<file path="config.mk">
export PLATFORM = asap7
export DESIGN_NAME = id_stage_pipe
export DESIGN_NICKNAME = d
export VERILOG_FILES = /design/src/rtl/id_stage_pipe.sv
export SDC_FILE = /design/constraint.sdc
export NUM_CORES = 2
export LEC_CHECK = 0
export BUFFER_PORTS_ARGS = -buffer_cell BUFx2_ASAP7_75t_R
export CAP_MARGIN = 20
export CORE_AREA = 1 1 48.2 48.4
export CORNER = BC
export DETAILED_ROUTE_END_ITERATION = 7
export DIE_AREA = 0 0 49.2 49.4
export PLACE_DENSITY = 0.64
export SKIP_CTS_REPAIR_TIMING = 1
export SLEW_MARGIN = 5
export SYNTH_ARGS = -nofsm -noshare
export SYNTH_HDL_FRONTEND = slang
export SYNTH_SLANG_ARGS = --single-unit
</file>
<file path="constraint.sdc">
# times in ps, capacitances in fF
create_clock -name clk -period 2930 [get_ports clk]
set_input_delay 586 -clock clk [delete_from_list [all_inputs] [get_ports clk]]
set_output_delay 586 -clock clk [all_outputs]
set_load 2 [all_outputs]
</file>
<file path="src/rtl/id_stage_pipe.sv">
// id_stage_pipe: MIPS instruction-decode stage with an integrated ID/EX
// pipeline register. Decodes the opcode into WB/MEM/EX control bundles,
// reads a 2R/1W register file, sign-extends the immediate, detects load-use
// hazards (stalling IF) and honours a branch flush.
// Optional feature macro: ID_WB_BYPASS_EN (same-cycle WB write-through on reads).
module id_stage_pipe #(
    parameter int XLEN     = 32,
    parameter int NUM_REGS = 32,
    parameter int ZERO_REG = 1
) (
    input  logic            clk,
    input  logic            rst,
    input  logic            i_valid,
    input  logic [31:0]     i_ins,
    input  logic [XLEN-1:0] i_npc,
    input  logic            i_flush,
    input  logic            i_wb_we,
    input  logic [4:0]      i_wb_addr,
    input  logic [XLEN-1:0] i_wb_data,
    output logic            o_stall,
    output logic            o_valid,
    output logic [1:0]      o_sig_wb,
    output logic [2:0]      o_sig_mem,
    output logic [3:0]      o_sig_ex,
    output logic [XLEN-1:0] o_rd1,
    output logic [XLEN-1:0] o_rd2,
    output logic [XLEN-1:0] o_imm,
    output logic [4:0]      o_rs,
    output logic [4:0]      o_rt,
    output logic [4:0]      o_rd,
    output logic [XLEN-1:0] o_npc,
    output logic            o_illegal
);

    typedef enum logic [5:0] {
        OP_RTYPE = 6'b000000,
        OP_BEQ   = 6'b000100,
        OP_ADDI  = 6'b001000,
        OP_LW    = 6'b100011,
        OP_SW    = 6'b101011
    } opcodeT;

    // Control bundle produced by the decoder for one instruction.
    typedef struct packed {
        logic [1:0] wb;      // {MemtoReg, RegWrite}
        logic [2:0] mem;     // {MemRead, MemWrite, Branch}
        logic [3:0] ex;      // {ALUOp[1:0], ALUSrc, RegDst}
        logic       illegal;
    } ctrlT;

    localparam logic [5:0] REG_LIMIT = 6'(NUM_REGS);

    logic [XLEN-1:0] regFile [NUM_REGS];

    opcodeT          opcode;
    logic [4:0]      rsIdx;
    logic [4:0]      rtIdx;
    logic [4:0]      rdIdx;
    ctrlT            ctrl;
    logic            wbLegal;
    logic            usesRt;
    logic            loadUse;
    logic            loadBubble;
    logic [XLEN-1:0] rsData;
    logic [XLEN-1:0] rtData;
    logic [XLEN-1:0] immExt;

    assign opcode = opcodeT'(i_ins[31:26]);
    assign rsIdx  = i_ins[25:21];
    assign rtIdx  = i_ins[20:16];
    assign rdIdx  = i_ins[15:11];

    // A write lands only for implemented registers, never on a hardwired r0.
    assign wbLegal = i_wb_we && ({1'b0, i_wb_addr} < REG_LIMIT)
                     && !((ZERO_REG != 0) && (i_wb_addr == 5'd0));

    // Sign-extend the 16-bit immediate to the datapath width.
    generate
        if (XLEN > 16) begin : gExt
            assign immExt = {{(XLEN-16){i_ins[15]}}, i_ins[15:0]};
        end else begin : gNoExt
            assign immExt = i_ins[15:0];
        end
    endgenerate

    // Opcode decode into the three control bundles; unknown opcodes are flagged.
    always_comb begin
        // NOTE: every output of a combinational block gets a default first so no path leaves it unassigned and infers a latch.
        ctrl   = '0;
        usesRt = 1'b0;
        case (opcode)
            OP_RTYPE: begin
                ctrl.ex = 4'b1001; ctrl.mem = 3'b000; ctrl.wb = 2'b01; usesRt = 1'b1;
            end
            OP_LW: begin
                ctrl.ex = 4'b0010; ctrl.mem = 3'b100; ctrl.wb = 2'b11;
            end
            OP_SW: begin
                ctrl.ex = 4'b0010; ctrl.mem = 3'b010; ctrl.wb = 2'b00; usesRt = 1'b1;
            end
            OP_BEQ: begin
                ctrl.ex = 4'b0100; ctrl.mem = 3'b001; ctrl.wb = 2'b00; usesRt = 1'b1;
            end
            OP_ADDI: begin
                ctrl.ex = 4'b0010; ctrl.mem = 3'b000; ctrl.wb = 2'b01;
            end
            default: ctrl.illegal = 1'b1;
        endcase
    end

    // Combinational register reads, optionally writing through a pending WB write.
    always_comb begin
        rsData = '0;
        rtData = '0;
        if ({1'b0, rsIdx} < REG_LIMIT) rsData = regFile[rsIdx];
        if ({1'b0, rtIdx} < REG_LIMIT) rtData = regFile[rtIdx];
`ifdef ID_WB_BYPASS_EN
        if (wbLegal && (i_wb_addr == rsIdx)) rsData = i_wb_data;
        if (wbLegal && (i_wb_addr == rtIdx)) rtData = i_wb_data;
`endif
    end

    // Load-use hazard: the load in ID/EX produces a register this instruction reads.
    // rt is only a source for R-type, sw and beq; for lw/addi it is a destination.
    always_comb begin
        loadUse = o_valid && o_sig_mem[2] && (o_rt != 5'd0) && i_valid
                  && ((o_rt == rsIdx) || ((o_rt == rtIdx) && usesRt));
        // A flush squashes the dependent instruction, so there is nothing to hold.
        o_stall = loadUse && !i_flush && !rst;
    end

    assign loadBubble = i_flush || o_stall || !i_valid;

    // Register file: asynchronously cleared, written from WB regardless of stall/flush.
    always_ff @(posedge clk or posedge rst) begin
        if (rst) begin
            // NOTE: the register file must clear asynchronously, so it is built from resettable flops rather than a RAM macro.
            for (int i = 0; i < NUM_REGS; i++) regFile[i] <= '0;
        end else if (wbLegal) begin
            regFile[i_wb_addr] <= i_wb_data;
        end
    end

    // ID/EX pipeline register: load the decoded instruction or insert a zeroed bubble.
    always_ff @(posedge clk or posedge rst) begin
        if (rst) begin
            // NOTE: sequential state uses non-blocking assignments so every flop samples pre-edge values.
            o_valid   <= 1'b0;
            o_sig_wb  <= '0;
            o_sig_mem <= '0;
            o_sig_ex  <= '0;
            o_rd1     <= '0;
            o_rd2     <= '0;
            o_imm     <= '0;
            o_rs      <= '0;
            o_rt      <= '0;
            o_rd      <= '0;
            o_npc     <= '0;
            o_illegal <= 1'b0;
        end else if (loadBubble) begin
            o_valid   <= 1'b0;
            o_sig_wb  <= '0;
            o_sig_mem <= '0;
            o_sig_ex  <= '0;
            o_rd1     <= '0;
            o_rd2     <= '0;
            o_imm     <= '0;
            o_rs      <= '0;
            o_rt      <= '0;
            o_rd      <= '0;
            o_npc     <= '0;
            o_illegal <= 1'b0;
        end else begin
            o_valid   <= 1'b1;
            o_sig_wb  <= ctrl.wb;
            o_sig_mem <= ctrl.mem;
            o_sig_ex  <= ctrl.ex;
            o_rd1     <= rsData;
            o_rd2     <= rtData;
            o_imm     <= immExt;
            o_rs      <= rsIdx;
            o_rt      <= rtIdx;
            o_rd      <= rdIdx;
            o_npc     <= i_npc;
            o_illegal <= ctrl.illegal;
        end
    end

endmodule
</file>
# After elaboration in Yosys (flattened, before gate mapping)
# Cells that the tools add are included.
# totals
n_memories	0
mem_bits_ro	0
latch_bits	0
regBits	1178
ramBits	0
output_inout_bits	155
wordCells	102
inputBits	106
# classes
magnitude_cmp	4
n_reduce_logical	21
mul	0
n_mux	24
shifts	0
n_div	0
n_bitwise	3
eq_ne	6
n_addsub	0
# ops
op	n
1024-bit bitwise mux	1
32-bit binary-select mux with 5-bit select	2
32-bit 2-to-1 mux	9
32-bit demux with 5-bit select	1
9-bit case mux with 5 select lines	1
6-bit >= comparator (second input constant)	3
5-bit inverter with 6-bit output	3
5-bit 2-to-1 mux	3
6-bit equality test (second input constant)	2
5-bit equality test	2
1-bit logical AND	9
6-bit by 3-bit equality test with 1-bit output (second input constant)	1
6-bit by 4-bit equality test with 1-bit output (second input constant)	1
6-bit zero test	1
6-bit by 1-bit less-than comparator with 1-bit output (second input constant)	1
5-bit zero test	1
5-bit nonzero test	1
5-bit OR reduction	1
1-bit zero test	4
1-bit 2-to-1 mux	4
4-bit 2-to-1 mux	1
1-bit logical OR	3
3-bit 2-to-1 mux	1
3-bit OR reduction	1
2-bit 2-to-1 mux	1

# Logic depth before layout (Yosys ltp)
# depth
depth_word	11
ltp_mapped	9
ltp_nobuf	6

# Worst setup path after synthesis
# OpenSTA, ideal clock, no wires.
# synth_timing
kind	input-to-output
from	input port i_ins[20]
to	output port o_stall
path_slack_ps	1640.3
cell_stages	6
n_path_buf	1
t_arrival_ps	703.7
required_ps	2344.0
path_cell_list	BUFx3 > XOR2x2 > AND4x1 > OA211x2 > OA21x2 > AND3x1
# synth_via
elab_chain_len	6
# synth_rtl
item	line_no	rtl
start, declared	14	input logic [31:0] i_ins,
5-bit equality test	127	&& ((o_rt == rsIdx) || ((o_rt == rtIdx) && usesRt));
1-bit logical AND	127	
1-bit logical OR	127	
1-bit logical AND	127	
1-bit logical AND (2 in a row)	129	o_stall = loadUse && !i_flush && !rst;
end, declared	20	output logic o_stall,
# No other way between the ends.

# Worst setup path after layout
# layout_timing
from	input port i_ins[24]
to	output port o_stall
# layout_via
elab_chain_len	5
# layout_rtl
item	line_no
5-bit equality test	127
1-bit logical OR	127
1-bit logical AND	127
1-bit logical AND (2 in a row)	129
# No other way between the ends.

==> impl_metrics.json <==
{
  "swShare_pct": 30.2,
  "startpoint_type": "input pin",
  "gr-usage-m2_pct": 33.7,
  "whs_ps": 48.3,
  "p_leak_uw": 0.573,
  "period_needed_ps": 1371,
  "wl_m3_mm": 14.9,
  "power_density_mw_per_mm2": 1700,
  "yosysWarnings": 1,
  "fill_cells": 11274,
  "drc": 0,
  "die_w_um": 49.2,
  "dieArea_mm2": 0.00243,
  "grt-ovfl-total": 0,
  "critPathKind": "in -> out",
  "yosysUniqueCellTypes": 25,
  "maxSlewViolCount": 52,
  "root_buffer": "BUFx16f",
  "fin_nets": 8272,
  "power_frac_seq_pct": 42.1,
  "clkTransAtPathRegs_ps": 14,
  "yosys.area_share.simple_pct": 22.1,
  "grtUsagem4_pct": 4.59,
  "track_usage_pct": 14.4,
  "start_util_pct": 44.6,
  "rsz0062_at_grt": "no",
  "wl_m2_mm": 10.2,
  "required_ps": 2344,
  "core_area_mm2": 0.00223,
  "avgRoutedWirePerCell_um": 3.51,
  "rows": 175,
  "wl_mm": 30.4,
  "firstDrtPassIters": 8,
  "status": "finished, violations left",
  "diodes": 0,
  "vdd_drop_max_v": 0.000871,
  "netlist_instances": 7367,
  "p_clk_share_pct": 30.0,
  "portBuffers": 260,
  "cap_viol_max_count": 0,
  "syn_to_final_growth_pct": 6.85,
  "hpwl_mm": 17.1,
  "place.gp.congestion": 0.583,
  "finalSetupViolCount": 0,
  "vias_per_cell": 8.88,
  "worstPathArrival_ps": 785,
  "fin_area_mm2": 0.00106,
  "ant_nets": 0,
  "ios": 261,
  "busiest_layer": "M2",
  "finalSetupTns_ps": 0,
  "vias": 76855,
  "ctsLongestPathBuffers": 3,
  "synth_area_per_cell_um2": 0.135,
  "violations": "slew limit",
  "synth-compound-area-share_pct": 26.4,
  "ys_ff_latch": 1122,
  "ys.flop_type": "DFFASRHQNx1",
  "grt_max_degree": 134,
  "placed_area_mm2": 0.00103,
  "power_switching_uw": 545,
  "initialDrtViolationCount": 2071,
  "grt_pass1_wl_mm": 42.5,
  "synthAdderAreaFrac_pct": 0,
  "yosysSeqAreaShare_pct": 42.8,
  "drive_gt1_share_pct": 34.2,
  "synth-xor-area-share_pct": 0.161,
  "skew_ps": 9.39,
  "worstMarginPinSlew_ps": 377,
  "cts_tree": "done",
  "clk_latency_ps": 83,
  "worstSetupEndpointType": "output port",
  "dr_wl_m4_mm": 4.55,
  "cts_num_sinks": 1122,
  "cts_made_buffers": 60,
  "synth_comb_area_leader": "compound AO/OA/AOI/OAI gates",
  "hold_viol_final": 0,
  "p_int_uw": 1260,
  "holdCritPathClass": "reg -> reg",
  "synthArstFlopShare_pct": 100,
  "cp_max_fo": 30,
  "relSlewSlack_pct": -17.9,
  "grt_pass1_vias": 64112,
  "htreeDepth": 2,
  "grtUsagem3_pct": 30.1,
  "combPwrFrac_pct": 27.9,
  "die_h_um": 49.4,
  "syn_area_um2": 994,
  "fin_crit_sh_pct": 46.8,
  "fmax_mhz": 729
}
==> power by group through the flow <==
stage,sequential [uW],combinational (uW),clock (uW)
floorplan,829,446,0
global placement,769,489,0
detailed placement,770,493,0
CTS,759,495,542
global route,765,520,559
finish,759,502,541
==> registers in the layout, summed over array words and instances (netlist names) <==
name       count
o_sig_wb       1
o_rt           5
o_sig_mem      2
o_rd           4
o_npc         32
o_illegal      1
o_valid        1
o_sig_ex       3
o_imm         12
o_rs           5
o_rd2         32
regFile      992
o_rd1         32
==> layout by cell type (no fill, tap or decap), drive strengths merged <==
| master | count |
|---|---|
| AND5 | 3 |
| OA211 | 833 |
| AND3 | 140 |
| CKINVDC | 2 |
| AND4 | 3 |
| OR2 | 136 |
| NAND2 | 1585 |
| DFFASRHQN | 1122 |
| INV | 629 |
| XOR2 | 10 |
| OA21 | 1121 |
| AO21 | 323 |
| OR3 | 140 |
| AND2 | 196 |
| OR4 | 201 |
| AOI211 | 128 |
| BUF | 457 |
| TIEHI | 1122 |
| NOR2 | 66 |
==> through the flow <==
stage	setup slack, ps	util [%]	cells	power, uW
after floorplan	171	-	8488	1280
after global placement	1560	46.1	8539	1260
after detailed placement	1562	46.1	8539	1260
after CTS	1567	47.6	8652	1800
after global routing	1556	47.7	8655	1840
final	1559	47.7	8655	1800
==> per-layer routing <==
| metal | part of all wire [%] | vias to the layer above |
|---|---|---|
| M7 | 0 | - |
| M6 | 0 | 0 |
| M5 | 2.4 | 0 |
| M4 | 15 | 584 |
| M3 | 49 | 6724 |
| M2 | 34 | 44218 |
| M1 | - | 25329 |
==> cell usage after synthesis, types with 66 or more instances <==
master | instances | area share, %
NAND2x1 | 1585 | 14
DFFASRHQNx1 | 1122 | 43
OA21x2 | 1121 | 12
OA211x2 | 833 | 9.8
BUFx2 | 653 | 4.8
INVx1 | 600 | 2.6
AO21x1 | 323 | 2.8
OR4x1 | 201 | 2.1
AND2x2 | 195 | 1.7
AND3x1 | 140 | 1.2
OR3x1 | 139 | 1.2
OR2x2 | 136 | 1.2
AOI211x1 | 128 | 2.3
BUFx3 | 81 | 0.71
NOR2x1 | 66 | 0.58
==> cells by family (layout without fill, tap and decap cells) <==
kind of cell,count (synthesis),in the layout
compound gates,2405,2405
other cells,1,1122
flops,1122,1122
buf+inv,1359,1088
simple gates,2470,2470
xor+xnor,10,10
==> final timing paths <==
kind	endpoint	from	depth (start not counted)	slack [ps]
worst min-delay path	regFile[753]$_DFFE_PP0P_	regFile[753]$_DFFE_PP0P_	2	48
max in group asynchronous	regFile[644]$_DFFE_PP0P_	rst	6	1988
worst max-delay path	o_stall	i_ins[24]	6	1559
worst max register to register	o_rd1[4]$_DFF_PP0_	o_rt[4]$_DFF_PP0_	7	2628
min in group asynchronous	regFile[439]$_DFFE_PP0P_	rst	2	520
worst min register to register	regFile[753]$_DFFE_PP0P_	regFile[753]$_DFFE_PP0P_	2	48
==> area by class of cell <==
type	count	area, um2	share of cell area [%]
tap	438	12.8	1.20
inverter	603	26.6	2.50
clock buffer	85	30.5	2.87
sequential	1122	425	40.0
multi-input combinational	4885	484	45.6
clock inverter	28	3.03	0.286
tie	1122	49.1	4.62
timing repair buffer	372	31.1	2.92
==> critical path, cell delays in order <==
cell and delay [ps]:
BUFx2 46, XOR2x2 47, AND5x1 29, OA21x2 23, AND3x1 19, BUFx2 16
Power figures use the tool's default switching activity.
